$ cat src/rtl/lms_sample_scheduler_if.sv
// lms_sample_scheduler_if: valid/ready handshake carrying (x, d) sample pairs
interface lms_sample_scheduler_if #(parameter int W = 16);
  logic in_valid;
  logic in_ready;
  logic signed [W-1:0] x_in;
  logic signed [W-1:0] d_in;
  modport master(output in_valid, x_in, d_in, input in_ready);
  modport slave(input in_valid, x_in, d_in, output in_ready);
endinterface

$ cat src/rtl/lms_sample_scheduler.sv
// lms_sample_scheduler: per-sample sequencing, step-size gearing and divergence recovery for an LMS datapath
module lms_sample_scheduler #(
  parameter int W = 16,
  parameter int PERIOD = 8,
  parameter int LAT = 3,
  parameter int U_FAST = 4,
  parameter int U_SLOW = 6,
  parameter int GEAR_LEN = 1024,
  parameter int ERR_LIMIT = 24000,
  parameter int ERR_RUN = 4
) (
  input  logic clk,
  input  logic rst,
  lms_sample_scheduler_if.slave smp,
  input  logic freeze,
  input  logic clr_diverge,
  output logic signed [W-1:0] lms_xin,
  output logic signed [W-1:0] lms_din,
  output logic [3:0] lms_u,
  output logic lms_ce,
  output logic lms_update,
  output logic lms_clr,
  input  logic signed [W-1:0] lms_yout,
  input  logic signed [W-1:0] lms_err,
  output logic out_valid,
  output logic signed [W-1:0] out_y,
  output logic signed [W-1:0] out_err,
  output logic diverge,
  output logic gear
);
  localparam int SW = $clog2(PERIOD + 1);
  localparam int CW = $clog2(GEAR_LEN + 1);
  localparam int RW = $clog2(ERR_RUN + 1);
  typedef enum logic [2:0] {IDLE, LOAD, WAIT, CAPT, HOLD} st_t;
  st_t r_st, w_nxt;
  logic [SW-1:0] r_slot;
  logic [CW-1:0] r_cnt;
  logic [RW-1:0] r_run;
  logic [RW-1:0] w_run1;
  logic [3:0] r_u;
  logic r_clr_pend, r_div;
  logic signed [W-1:0] r_xin, r_din, r_y, r_err, w_abs;
  logic w_acc, w_over, w_trip;
  assign smp.in_ready = (r_st == IDLE) && !r_clr_pend;
  assign lms_clr = (r_st == IDLE) && r_clr_pend;
  assign lms_ce = (r_st == LOAD);
  assign lms_update = (r_st == LOAD) && !freeze;
  assign out_valid = (r_st == HOLD) && (r_slot == SW'(LAT + 2));
  assign lms_xin = r_xin;
  assign lms_din = r_din;
  assign lms_u = r_u;
  assign out_y = r_y;
  assign out_err = r_err;
  assign diverge = r_div;
  assign gear = (r_cnt == CW'(GEAR_LEN));
  assign w_acc = smp.in_valid && smp.in_ready;
  // the most negative code has no positive twin, so it clamps to the largest positive value
  assign w_abs = (lms_err == {1'b1, {(W-1){1'b0}}}) ? {1'b0, {(W-1){1'b1}}} :
                 (lms_err[W-1] ? -lms_err : lms_err);
  assign w_over = int'(w_abs) > ERR_LIMIT;
  assign w_run1 = r_run + 1'b1;
  assign w_trip = w_over && (w_run1 == RW'(ERR_RUN));
  always_ff @(posedge clk)
    if (rst) r_st <= IDLE;
    else r_st <= w_nxt;
  always_comb begin
    w_nxt = r_st;
    unique case (r_st)
      IDLE: w_nxt = w_acc ? LOAD : IDLE;
      LOAD: w_nxt = (LAT == 1) ? CAPT : WAIT;
      WAIT: w_nxt = (r_slot == SW'(LAT)) ? CAPT : WAIT;
      CAPT: w_nxt = HOLD;
      HOLD: w_nxt = (r_slot == SW'(PERIOD - 1)) ? IDLE : HOLD;
      default: w_nxt = IDLE;
    endcase
  end
  always_ff @(posedge clk) begin
    if (rst) begin
      r_slot <= '0;
      r_cnt <= '0;
      r_run <= '0;
      r_u <= 4'(U_FAST);
      r_clr_pend <= 1'b0;
      r_div <= 1'b0;
      r_xin <= '0;
      r_din <= '0;
      r_y <= '0;
      r_err <= '0;
    end else begin
      if (w_acc) begin
        r_xin <= smp.x_in;
        r_din <= smp.d_in;
        r_u <= gear ? 4'(U_SLOW) : 4'(U_FAST);
      end
      r_slot <= w_acc ? SW'(1) : ((r_st != IDLE) ? r_slot + 1'b1 : r_slot);
      if (lms_clr) r_clr_pend <= 1'b0;
      if (lms_ce && !gear) r_cnt <= r_cnt + 1'b1;
      if (r_st == CAPT) begin
        r_y <= lms_yout;
        r_err <= lms_err;
        r_run <= (w_over && !w_trip) ? w_run1 : '0;
        if (w_trip) begin
          r_cnt <= '0;
          r_clr_pend <= 1'b1;
        end
      end
      r_div <= ((r_st == CAPT) && w_trip) || (r_div && !clr_diverge);
    end
  end
endmodule

$ cat src/flat_wrapper.sv
// flat-port wrapper written by rule: the top's interface ports become plain ports
module lms_sample_scheduler_flat 
#(
  parameter int W = 16,
  parameter int PERIOD = 8,
  parameter int LAT = 3,
  parameter int U_FAST = 4,
  parameter int U_SLOW = 6,
  parameter int GEAR_LEN = 1024,
  parameter int ERR_LIMIT = 24000,
  parameter int ERR_RUN = 4
)
  (clk, rst, freeze, clr_diverge, lms_xin, lms_din, lms_u, lms_ce, lms_update, lms_clr, lms_yout, lms_err, out_valid, out_y, out_err, diverge, gear, smp_in_valid, smp_x_in, smp_d_in, smp_in_ready);
  lms_sample_scheduler_if #(.W(W)) smp_i ();
  input  logic clk;
  input  logic rst;
  input  logic freeze;
  input  logic clr_diverge;
  output logic signed [W-1:0] lms_xin;
  output logic signed [W-1:0] lms_din;
  output logic [3:0] lms_u;
  output logic lms_ce;
  output logic lms_update;
  output logic lms_clr;
  input  logic signed [W-1:0] lms_yout;
  input  logic signed [W-1:0] lms_err;
  output logic out_valid;
  output logic signed [W-1:0] out_y;
  output logic signed [W-1:0] out_err;
  output logic diverge;
  output logic gear;
  input wire logic [$bits(smp_i.in_valid)-1:0] smp_in_valid;
  input wire logic [$bits(smp_i.x_in)-1:0] smp_x_in;
  input wire logic [$bits(smp_i.d_in)-1:0] smp_d_in;
  output wire logic [$bits(smp_i.in_ready)-1:0] smp_in_ready;
  assign smp_i.in_valid = smp_in_valid;
  assign smp_i.x_in = smp_x_in;
  assign smp_i.d_in = smp_d_in;
  assign smp_in_ready = smp_i.in_ready;
  lms_sample_scheduler #(.W(W), .PERIOD(PERIOD), .LAT(LAT), .U_FAST(U_FAST), .U_SLOW(U_SLOW), .GEAR_LEN(GEAR_LEN), .ERR_LIMIT(ERR_LIMIT), .ERR_RUN(ERR_RUN)) u_core (.clk(clk), .rst(rst), .smp(smp_i), .freeze(freeze), .clr_diverge(clr_diverge), .lms_xin(lms_xin), .lms_din(lms_din), .lms_u(lms_u), .lms_ce(lms_ce), .lms_update(lms_update), .lms_clr(lms_clr), .lms_yout(lms_yout), .lms_err(lms_err), .out_valid(out_valid), .out_y(out_y), .out_err(out_err), .diverge(diverge), .gear(gear));
endmodule
$ cat config.mk
export PLATFORM = asap7
export DESIGN_NAME = lms_sample_scheduler_flat
export DESIGN_NICKNAME = d
export VERILOG_FILES = /design/src/rtl/lms_sample_scheduler_if.sv /design/src/rtl/lms_sample_scheduler.sv /design/src/flat_wrapper.sv
export SDC_FILE = /design/constraint.sdc
export NUM_CORES = 1
export LEC_CHECK = 0
export BUFFER_PORTS_ARGS = -buffer_cell BUFx2_ASAP7_75t_R
export CELL_PAD_IN_SITES_DETAIL_PLACEMENT = 0
export CELL_PAD_IN_SITES_GLOBAL_PLACEMENT = 1
export CORE_MARGIN = 1
export CORE_UTILIZATION = 43
export CORNER = TC
export CTS_BUF_LIST = BUFx2_ASAP7_75t_R
export DETAILED_ROUTE_END_ITERATION = 12
export MAX_ROUTING_LAYER = M5
export PLACE_DENSITY = 0.93
export SYNTH_ARGS = -nofsm -noshare
export SYNTH_HDL_FRONTEND = slang
export SYNTH_SLANG_ARGS = --single-unit
$ cat constraint.sdc
# times in ps, capacitances in fF
create_clock -name clk -period 420 [get_ports clk]
set_input_delay 84 -clock clk [delete_from_list [all_inputs] [get_ports clk]]
set_output_delay 84 -clock clk [all_outputs]
set_load 0.5 [all_outputs]
; ---- Word-level counts from Yosys, hierarchy flattened
; Index checks and enable logic that the tools add are counted.
[word_totals]
reg_bits = 91
in_bits = 69
output_inout_bits = 75
[classes]
n_addsub = 4
n_lt_le_gt_ge = 1
eq_ne = 10
muxes = 16
reduce_logical = 20
[ops]
columns = operator, n
row1 = 11-bit 2-to-1 mux, 3
row2 = 16-bit 2-to-1 mux, 2
row3 = "16-bit equality test, second input constant", 1
row4 = "16-bit > comparator, second input constant", 1
row5 = 16-bit negator, 1
row6 = 3-bit one-hot mux with 5 select lines, 1
row7 = "11-bit by 1-bit adder with 11-bit output, second input constant", 1
row8 = "11-bit equality test, second input constant", 1
row9 = 1-bit logical AND, 10
row10 = "4-bit by 3-bit equality test with 1-bit output, second input constant", 2
row11 = 1-bit 2-to-1 mux, 7
row12 = "3-bit by 2-bit equality test with 1-bit output, second input constant", 2
row13 = "3-bit equality test, second input constant", 2
row14 = 3-bit 2-to-1 mux, 2
row15 = 1-bit logical NOT, 5
row16 = "4-bit by 1-bit adder with 4-bit output, second input constant", 1
row17 = "4-bit by 2-bit equality test with 1-bit output, second input constant", 1
row18 = "3-bit by 1-bit adder with 3-bit output, second input constant", 1
row19 = "3-bit by 1-bit equality test with 1-bit output, second input constant", 1
row20 = 3-bit logical NOT, 1
row21 = 3-bit nonzero test, 1
row22 = 2-bit 2-to-1 mux, 1
row23 = 2-bit nonzero test, 1
row24 = 2-bit OR reduction, 1
row25 = 1-bit logical OR, 1

; ---- Logic depth before layout (Yosys ltp)
; Gate-level depths: netlist of the first run.
[depth]
depth_word = 8
ltp_mapped = 6
mapped_depth_nobuf = 5

; ---- Worst setup path before layout of the first run
; Ideal clock, no wire load.
[synth_path]
kind = register -> register
start = reg u_core.r_st[1]
end = reg u_core.r_cnt[10]
setup_time_ps = 14.3
t_arrival_ps = 259.4
path_slack_ps = 146.3
path_stages_with_launch = 7
path_buffers = 1
cell_sequence = DFFHQNx1 -> INVx1 -> OR5x1 -> BUFx3 -> OR5x1 -> XNOR2x2 -> AND2x4
[synth_via]
elab_chain_cells = 5
elab_cells_between_ends = 6
[synth_rtl]
columns = item, line_no
row1 = from (decl), lms_sample_scheduler.sv:35  ; st_t r_st, w_nxt;
row2 = from (signal assigned), lms_sample_scheduler.sv:65  ; else r_st <= w_nxt;
row3 = 3-bit by 1-bit equality test with 1-bit output, lms_sample_scheduler.sv:46  ; assign lms_ce = (r_st == LOAD);
row4 = 1-bit logical AND, lms_sample_scheduler.sv:97  ; if (lms_ce && !gear) r_cnt <= r_cnt + 1'b1;
row5 = 11-bit 2-to-1 mux, lms_sample_scheduler.sv:97
row6 = 11-bit 2-to-1 mux, lms_sample_scheduler.sv:102  ; if (w_trip) begin
row7 = 11-bit 2-to-1 mux *, lms_sample_scheduler.sv:98  ; if (r_st == CAPT) begin
row8 = to (signal assigned), lms_sample_scheduler.sv:97
row9 = to (decl), lms_sample_scheduler.sv:37  ; logic [CW-1:0] r_cnt;
; Mark *: on every way between the ends. The rest lies on a longest branch, timed or not.
; A chain may end at the register's enable or synchronous reset.

; ---- Worst setup path after layout of the first run
[layout_path]
start = reg u_core.r_cnt[2]
end = out gear
[layout_via]
elab_chain_cells = 1
[layout_rtl]
columns = item, line_no
row1 = 11-bit equality test, lms_sample_scheduler.sv:55  ; assign gear = (r_cnt == CW'(GEAR_LEN));
row2 = to (decl), flat_wrapper.sv:31  ; output logic gear;
; No other way between the ends.

==> flow_metrics.py, run 1 <==
metrics = {
    "floorplan": {
        "start_util": 0.441,
        "rows": 41,
        "ioPinCount": 144,
        "die_w_microns": 13.3,
        "dieArea_sq_um": 177,
        "die_h_microns": 13.3,
        "coreArea_sq_um": 124,
    },
    "grt": {
        "grt_max_degree": 61,
        "grtUsagem3": 0.132,
        "use_m2": 0.177,
        "grt_pass1_wl_mm": 1.78,
        "grt_busiest_layer": "M2",
        "track_usage": 0.0997,
        "grt.m4_usage": 0.0356,
        "grt-ovfl-total": 0,
        "grt_pass1_vias": 3897,
    },
    "critical_path": {
        "cp-start-kind": "flip-flop",
        "cp.required_ps": 336,
        "crit_type": "reg -> out",
        "r2r_start": "u_core.r_st[1]",
        "crit_arrival_ps": 290,
        "crit_path_end_kind": "output pin",
        "r2r-end": "u_core.r_cnt[10]",
        "r2r_slack_ps": 109,
        "cp_max_fo": 6,
        "startpoint": "u_core.r_cnt[2]",
        "reg2reg_depth": 5,
    },
    "outcome": {
        "outcome": "finished clean",
    },
    "detailed_routing": {
        "drt-wirelength-per-cell_microns": 1.75,
        "via_per_inst": 6.45,
        "drc": 0,
        "detail-route-antenna-nets": 0,
        "drt_pass1_iterations": 3,
        "vias": 4097,
        "wl_mm": 1.11,
        "drtIter0Drc": 74,
    },
    "layout": {
        "drive_gt1_frac": 0.510,
        "syn2layout_area_growth_pct": 21.9,
        "n_antenna_cell": 0,
        "fin_area_sq_um": 66.9,
        "fin_nets": 617,
    },
    "sta": {
        "grt_setup_unrepaired": "false",
        "hold_violations": 0,
        "max-slew-margin-rel": 0.545,
        "clock_skew_ps": 6.79,
        "period_share": 0.891,
        "finalCriticalPeriod_ps": 374,
        "final-setup-viol-count": 0,
        "maxSlewViolCount": 0,
        "max_freq_mhz": 2670,
        "tightest_slew_ps": 145,
        "tns_ps": 0,
    },
    "clocking": {
        "htreeDepth": 3,
        "cts_hold_buf": 0,
        "clk_latency_ps": 67,
        "cts_resized": 0,
        "postCtsSetupBuffers": 0,
        "ctsLongestPathBuffers": 2,
        "cts_tree": "built",
        "cts_num_sinks": 88,
        "numCtsBuffers": 9,
        "path_clk_slew_ps": 40,
        "root_buffer": "BUFx2",
    },
    "synthesis": {
        "async_flop_share": 0,
        "synth_top_cell_area_share": 0.468,
        "yosys_warnings": 1,
        "synth-main-ff-cell": "DFFHQNx1",
        "synth_most_common_cell": "DFFHQNx1",
        "synth.distinct_cells": 29,
        "synthTopCellsByCount": "88 x DFFHQNx1, 77 x INVx1, 69 x OA211x2, 37 x AO21x1, 28 x BUFx2",
        "yosysTopAreaCell": "DFFHQNx1",
        "synthCells": 422,
        "synth_seq_cells": 88,
        "seq_area_frac_synth": 0.468,
        "syn_area_per_cell_sq_um": 0.130,
        "synthTopCellsByArea": "DFFHQNx1 47%, OA211x2 15%, INVx1 6.1%",
        "netlist_area_sq_um": 54.9,
    },
    "worst_hold_path": {
        "hold_path_end": "u_core.diverge",
        "hold_depth": 2,
        "hold_path_class": "in -> reg",
        "worstHoldStart": "rst",
    },
    "placed_design": {
        "hpwl_microns": 833,
        "place_congestion": 0.600,
        "dpl_cell_area_sq_um": 65.7,
        "portBuffers": 140,
    },
    "power_and_ir_drop": {
        "vdd_drop_max_mv": 4.48,
        "intPower_mw": 0.356,
        "power.switching_mw": 0.132,
        "p_seq_frac": 0.567,
        "switching_share": 0.271,
        "clockPowerShare": 0.227,
        "finalPower_mw": 0.488,
        "powerDensity_nw_per_um2": 7300,
        "power_frac_comb": 0.206,
        "leakage_nw": 62.6,
    },
    "flow_run": {
        "drv_cap": 0,
    },
}
power by group through the flow:
stage	Combinational, mW	Clock (mW)	Sequential, mW
finish	0.100	0.111	0.277
global route	0.106	0.121	0.278
CTS	0.101	0.113	0.277
detailed placement	0.101	0	0.288
global placement	0.0995	0	0.288
floorplan	0.0699	0	0.287
state kept, by name (all words and copies together), names as in the netlist:
signal,count
u_core.lms_xin,16
u_core.out_y,16
u_core.lms_din,16
u_core.r_st,3
u_core.diverge,1
u_core.lms_u,1
u_core.r_cnt,11
u_core.r_slot,4
u_core.r_run,3
u_core.out_err,16
u_core.r_clr_pend,1
layout make-up:
| class | count | area, sq um |
|---|---|---|
| fillers | 631 | 57.5 |
| flip-flops and latches | 88 | 25.7 |
| multi-input cells | 223 | 23.3 |
| repair buffers | 145 | 10.8 |
| inverters | 78 | 3.43 |
| well taps | 82 | 2.39 |
| clock buffers | 11 | 0.802 |
| clock inverters | 5 | 0.321 |
| tie cells | 3 | 0.131 |
worst max-delay path: stages (launching register included):
cell,delay (ps)
DFFHQNx1,79
AND4x1,38
AND4x1,32
AND5x1,50
BUFx2,25
placed cells by master, fill, tap and decap left out, drive strengths merged:
cell type / netlist / layout
AND2: 9 / 9
AND3: 14 / 14
AND4: 5 / 5
AND5: 2 / 2
AO21: 37 / 37
AOI21: 3 / 3
AOI211: 2 / 2
BUF: 31 / 156
DFFHQN: 88 / 88
INV: 78 / 83
NAND2: 22 / 22
NOR2: 3 / 3
OA21: 4 / 4
OA211: 69 / 69
OA31: 1 / 1
OAI21: 6 / 6
OR2: 23 / 23
OR3: 7 / 7
OR4: 5 / 5
OR5: 4 / 4
TIEHI: 1 / 1
TIELO: 1 / 2
XNOR2: 3 / 3
XOR2: 4 / 4
kinds of logic after synthesis:
family / synth area share
AOI/OAI and AO/OA: 0.243
buffers and inverters: 0.106
and+or+nand+nor: 0.162
DFF: 0.468
xor gates and xnor gates: 0.0205
other: 0.00159
per-stage QoR:
stage               std cells  hold slack [ps]  utilization  worst slack, ps
CTS                       635             27.8        0.538             38.9
global placement          619             54.1        0.529              117
global route              635             24.7        0.538             29.5
detailed placement        619             54.2        0.529              115
finish                    635             32.2        0.538             45.9
floorplan                 423             52.2            -              146
per-layer routing:
metal  wire [microns]  part of all wire
M2                456              0.41
M3                477              0.43
M4                120              0.11
M5                 61             0.055
M6                  0                 0
M7                  0                 0
worst max path at each step:
stage,to,slack [ps],cells after the start
5_1_grt,gear,30,4
4_1_cts,gear,39,4
3_3_place_gp,u_core.r_cnt[6],117,6
3_5_place_dp,u_core.r_cnt[6],115,6
2_1_floorplan,u_core.r_cnt[10],146,6
6_report,gear,46,4
No activity file was read; power rests on OpenSTA's default activity.
==> run 2, diff against run 1 <==
Settings changed: MAX_ROUTING_LAYER M5 to unset.
==> flow_metrics.py, run 2 (same netlist as run 1, synthesis figures left out) <==
metrics = {
    "critical_path": {
        "cp.required_ps": 336,
        "crit_path_end_kind": "output pin",
        "crit_arrival_ps": 292,
        "r2r_start": "u_core.r_st[0]",
        "endpoint": "gear",
        "crit_type": "reg -> out",
        "cp_max_fo": 6,
        "cp-start-kind": "flip-flop",
        "r2r-end": "u_core.lms_din[12]",
        "r2r_slack_ps": 109,
        "startpoint": "u_core.r_cnt[2]",
        "reg2reg_depth": 5,
    },
    "floorplan": {
        "start_util": 0.441,
        "rows": 41,
        "ioPinCount": 144,
        "dieArea_sq_um": 177,
        "die_w_microns": 13.3,
        "die_h_microns": 13.3,
        "coreArea_sq_um": 124,
    },
    "sta": {
        "clock_skew_ps": 6.73,
        "grt_setup_unrepaired": "false",
        "max-slew-margin-rel": 0.549,
        "setup_ws_ps": 44.2,
        "maxSlewViolCount": 0,
        "final-setup-viol-count": 0,
        "period_share": 0.895,
        "tightest_slew_ps": 144,
        "max_freq_mhz": 2660,
        "finalCriticalPeriod_ps": 376,
        "hold_violations": 0,
        "tns_ps": 0,
        "hold-worst-slack_ps": 33.5,
    },
    "flow_run": {
        "drv_cap": 0,
    },
    "detailed_routing": {
        "vias": 4081,
        "wl_mm": 1.12,
        "detail-route-antenna-nets": 0,
        "drc": 0,
        "wl_m4_microns": 141,
        "drt-wirelength-per-cell_microns": 1.77,
        "drtIter0Drc": 95,
        "via_per_inst": 6.43,
        "wl_m2_microns": 444,
        "drt_pass1_iterations": 3,
        "wl_m3_microns": 482,
    },
    "placed_design": {
        "dp_slack_ps": 115,
        "portBuffers": 140,
        "dp.cells": 619,
        "place_congestion": 0.564,
        "dpl_cell_area_sq_um": 65.7,
        "hpwl_microns": 837,
    },
    "power_and_ir_drop": {
        "powerDensity_nw_per_um2": 7290,
        "vdd_drop_max_mv": 4.27,
        "leakage_nw": 62.6,
        "finalPower_mw": 0.488,
    },
    "clocking": {
        "cts_hold_buf": 0,
        "clk_latency_ps": 66,
        "root_buffer": "BUFx2",
        "ctsLongestPathBuffers": 2,
        "cts_resized": 0,
        "cts_tree": "built",
        "path_clk_slew_ps": 40,
        "numCtsBuffers": 9,
        "htreeDepth": 3,
        "cts_num_sinks": 88,
        "postCtsSetupBuffers": 0,
    },
    "layout": {
        "fin_area_sq_um": 66.8,
        "layout.cells.non_filler": 635,
        "drive_gt1_frac": 0.510,
        "fillers": 650,
        "syn2layout_area_growth_pct": 21.9,
        "final_core_util": 0.538,
        "final_cell_mix": "151 x BUFx2, 88 x DFFHQNx1, 77 x INVx1",
        "n_antenna_cell": 0,
        "layout_commonest_cell": "BUFx2",
        "fin_nets": 617,
    },
    "grt": {
        "grt-ovfl-total": 0,
        "grt_pass1_wl_mm": 1.79,
        "grt_max_degree": 61,
        "grt_pass1_vias": 3866,
        "track_usage": 0.0758,
    },
    "outcome": {
        "outcome": "finished clean",
    },
    "worst_hold_path": {
        "worstHoldStart": "rst",
        "hold_path_class": "in -> reg",
    },
}
-- run 2: how the worst min path moves through the flow --
stage / to / slack [ps] / cells past startpoint
2_1_floorplan: u_core.r_run[2] / 52 / 1
3_3_place_gp: u_core.r_run[2] / 54 / 1
3_5_place_dp: u_core.r_run[2] / 56 / 1
4_1_cts: u_core.r_clr_pend / 30 / 2
5_1_grt: u_core.r_clr_pend / 27 / 2
6_report: u_core.r_clr_pend / 33 / 2
-- run 2: power breakdown --
group          internal [mW]  leakage, nW  switching, mW  total, mW
Clock                 0.0296         1.03         0.0805      0.110
Combinational         0.0564         42.0         0.0441      0.101
Sequential             0.269         19.6        0.00745      0.277
-- run 2: critical path: stages, from the launching register on --
cell	delay [ps]
DFFHQNx1	80
AND4x1	38
AND4x1	32
AND5x1	52
BUFx2	25
-- run 2: area by class of cell --
cell class                      count  area [sq um]  share of cell area
Multi-Input combinational cell    223          23.3               0.349
Sequential cell                    88          25.7               0.384
Timing Repair Buffer              145          10.8               0.162
Clock inverter                      5         0.306             0.00458
Inverter                           78          3.43              0.0513
Clock buffer                       11         0.802              0.0120
Tie cell                            3         0.131             0.00196
Tap cell                           82          2.39              0.0358
-- run 2: metal layers --
metal,GRT usage,part of all wire
M2,0.179,0.40
M3,0.129,0.43
M4,0.0427,0.13
M5,0.0267,0.048
M6,0,0
M7,0,0
==> run 3, diff against run 2 <==
Settings changed: CELL_PAD_IN_SITES_DETAIL_PLACEMENT 0 to unset, CELL_PAD_IN_SITES_GLOBAL_PLACEMENT 1 to unset, CORE_ASPECT_RATIO set to 0.7, CORE_UTILIZATION 43 to 45, PLACE_DENSITY 0.93 to 0.73.
==> flow_metrics.py, run 3 (same netlist as run 1, synthesis figures left out) <==
metrics = {
    "clocking": {
        "path_clk_slew_ps": 41,
        "clk_latency_ps": 67,
        "cts_hold_buf": 0,
        "root_buffer": "BUFx2",
        "htreeDepth": 3,
        "postCtsSetupBuffers": 0,
        "cts_num_sinks": 88,
        "ctsLongestPathBuffers": 2,
        "cts_tree": "built",
        "cts_resized": 0,
        "numCtsBuffers": 9,
    },
    "floorplan": {
        "ioPinCount": 144,
        "start_util": 0.469,
        "coreArea_sq_um": 117,
        "die_h_microns": 11.2,
        "rows": 33,
        "die_w_microns": 15.2,
        "dieArea_sq_um": 171,
    },
    "detailed_routing": {
        "detail-route-antenna-nets": 0,
        "via_per_inst": 6.73,
        "drt_pass1_iterations": 3,
        "vias": 4171,
        "drt-wirelength-per-cell_microns": 1.85,
        "wl_mm": 1.14,
        "drc": 0,
        "drtIter0Drc": 73,
    },
    "sta": {
        "finalCriticalPeriod_ps": 380,
        "clock_skew_ps": 5.99,
        "hold_violations": 0,
        "max_freq_mhz": 2630,
        "grt_setup_unrepaired": "false",
        "maxSlewViolCount": 0,
        "max-slew-margin-rel": 0.545,
        "period_share": 0.904,
        "setup_ws_ps": 40.4,
        "final-setup-viol-count": 0,
        "tns_ps": 0,
        "tightest_slew_ps": 146,
    },
    "layout": {
        "layout.cells.non_filler": 620,
        "final_core_util": 0.568,
        "syn2layout_area_growth_pct": 21.0,
        "fillers": 637,
        "fin_area_sq_um": 66.4,
        "final_cell_mix": "151 x BUFx2, 88 x DFFHQNx1, 77 x INVx1",
        "drive_gt1_frac": 0.511,
        "layout_commonest_cell": "BUFx2",
        "n_antenna_cell": 0,
        "fin_nets": 618,
    },
    "critical_path": {
        "max_stage_delay_ps": 88,
        "cp_max_fo": 18,
        "crit_type": "reg -> out",
        "crit_path_end_kind": "output pin",
        "crit_chain": "AND3x2 > AND2x2 > BUFx2",
        "cp_slowest_cell": "DFFHQNx1",
        "cp-start-kind": "flip-flop",
        "cp.required_ps": 336,
        "crit_arrival_ps": 296,
    },
    "grt": {
        "grt-ovfl-total": 0,
        "grt_pass1_vias": 4002,
        "track_usage": 0.0818,
        "grt_max_degree": 71,
        "grt_pass1_wl_mm": 1.82,
    },
    "power_and_ir_drop": {
        "powerDensity_nw_per_um2": 7380,
        "clockPowerShare": 0.228,
        "p_seq_frac": 0.566,
        "intPower_mw": 0.355,
        "leakage_nw": 62.5,
        "power.switching_mw": 0.134,
        "switching_share": 0.274,
        "vdd_drop_max_mv": 1.92,
        "power_frac_comb": 0.206,
    },
    "placed_design": {
        "dp_slack_ps": 115,
        "place_congestion": 0.565,
        "dpl_cell_area_sq_um": 65.2,
        "hpwl_microns": 836,
        "portBuffers": 140,
        "dp.cells": 604,
    },
    "flow_run": {
        "drv_cap": 0,
    },
    "worst_hold_path": {
        "hold_path_class": "in -> reg",
    },
    "outcome": {
        "outcome": "finished clean",
    },
}
==> run 3: cell count changes in the layout (fill, tap and decap cells not counted) <==
| cell | delta |
|---|---|
| BUFx3 | +3 |
| BUFx6f | -2 |
==> run 3: metrics by stage <==
stage | power [mW] | hold WS [ps]
after CTS | 0.492 | 25.2
after global placement | 0.388 | 54.2
after detailed placement | 0.389 | 54.4
after global routing | 0.505 | 23.2
after floorplan | 0.357 | 52.2
final | 0.489 | 28.8
==> run 3: layout make-up <==
cell class,count,area (sq um),share of cell area
Sequential cell,88,25.7,0.387
Multi-Input combinational cell,223,23.3,0.351
Timing Repair Buffer,146,10.8,0.163
Inverter,78,3.43,0.0516
Tap cell,66,1.92,0.0290
Clock buffer,11,0.802,0.0121
Clock inverter,5,0.306,0.00461
Tie cell,3,0.131,0.00198
==> run 3: worst max-delay path: cells and delay by family (launching register included) <==
family,cells,cell delay (ps)
DFF,1,88
buffers and inverters,1,32
and+or+nand+nor,2,108
==> run 3: worst paths after layout <==
check	startpoint	slack, ps	endpoint	cells past startpoint
max	u_core.r_st[0]	40	smp_in_ready	3
min reg2reg	u_core.r_run[2]	55	u_core.r_run[2]	1
min	rst	29	u_core.r_clr_pend	2
max reg2reg	u_core.r_st[0]	106	u_core.lms_din[14]	5
==> run 3: power groups by stage <==
stage	Combinational [mW]	Clock (mW)	Sequential, mW
after detailed placement	0.101	0	0.288
after CTS	0.101	0.114	0.277
after global placement	0.0999	0	0.288
after global routing	0.106	0.121	0.278
after floorplan	0.0699	0	0.287
final	0.101	0.112	0.277
==> run 3: metal layers <==
layer | vias to the layer above | GRT usage | wire (microns)
M1 | 1662 | - | -
M2 | 2152 | 0.187 | 462
M3 | 269 | 0.139 | 452
M4 | 88 | 0.0476 | 157
M5 | 0 | 0.0317 | 72
M6 | 0 | 0 | 0
M7 | - | 0 | 0
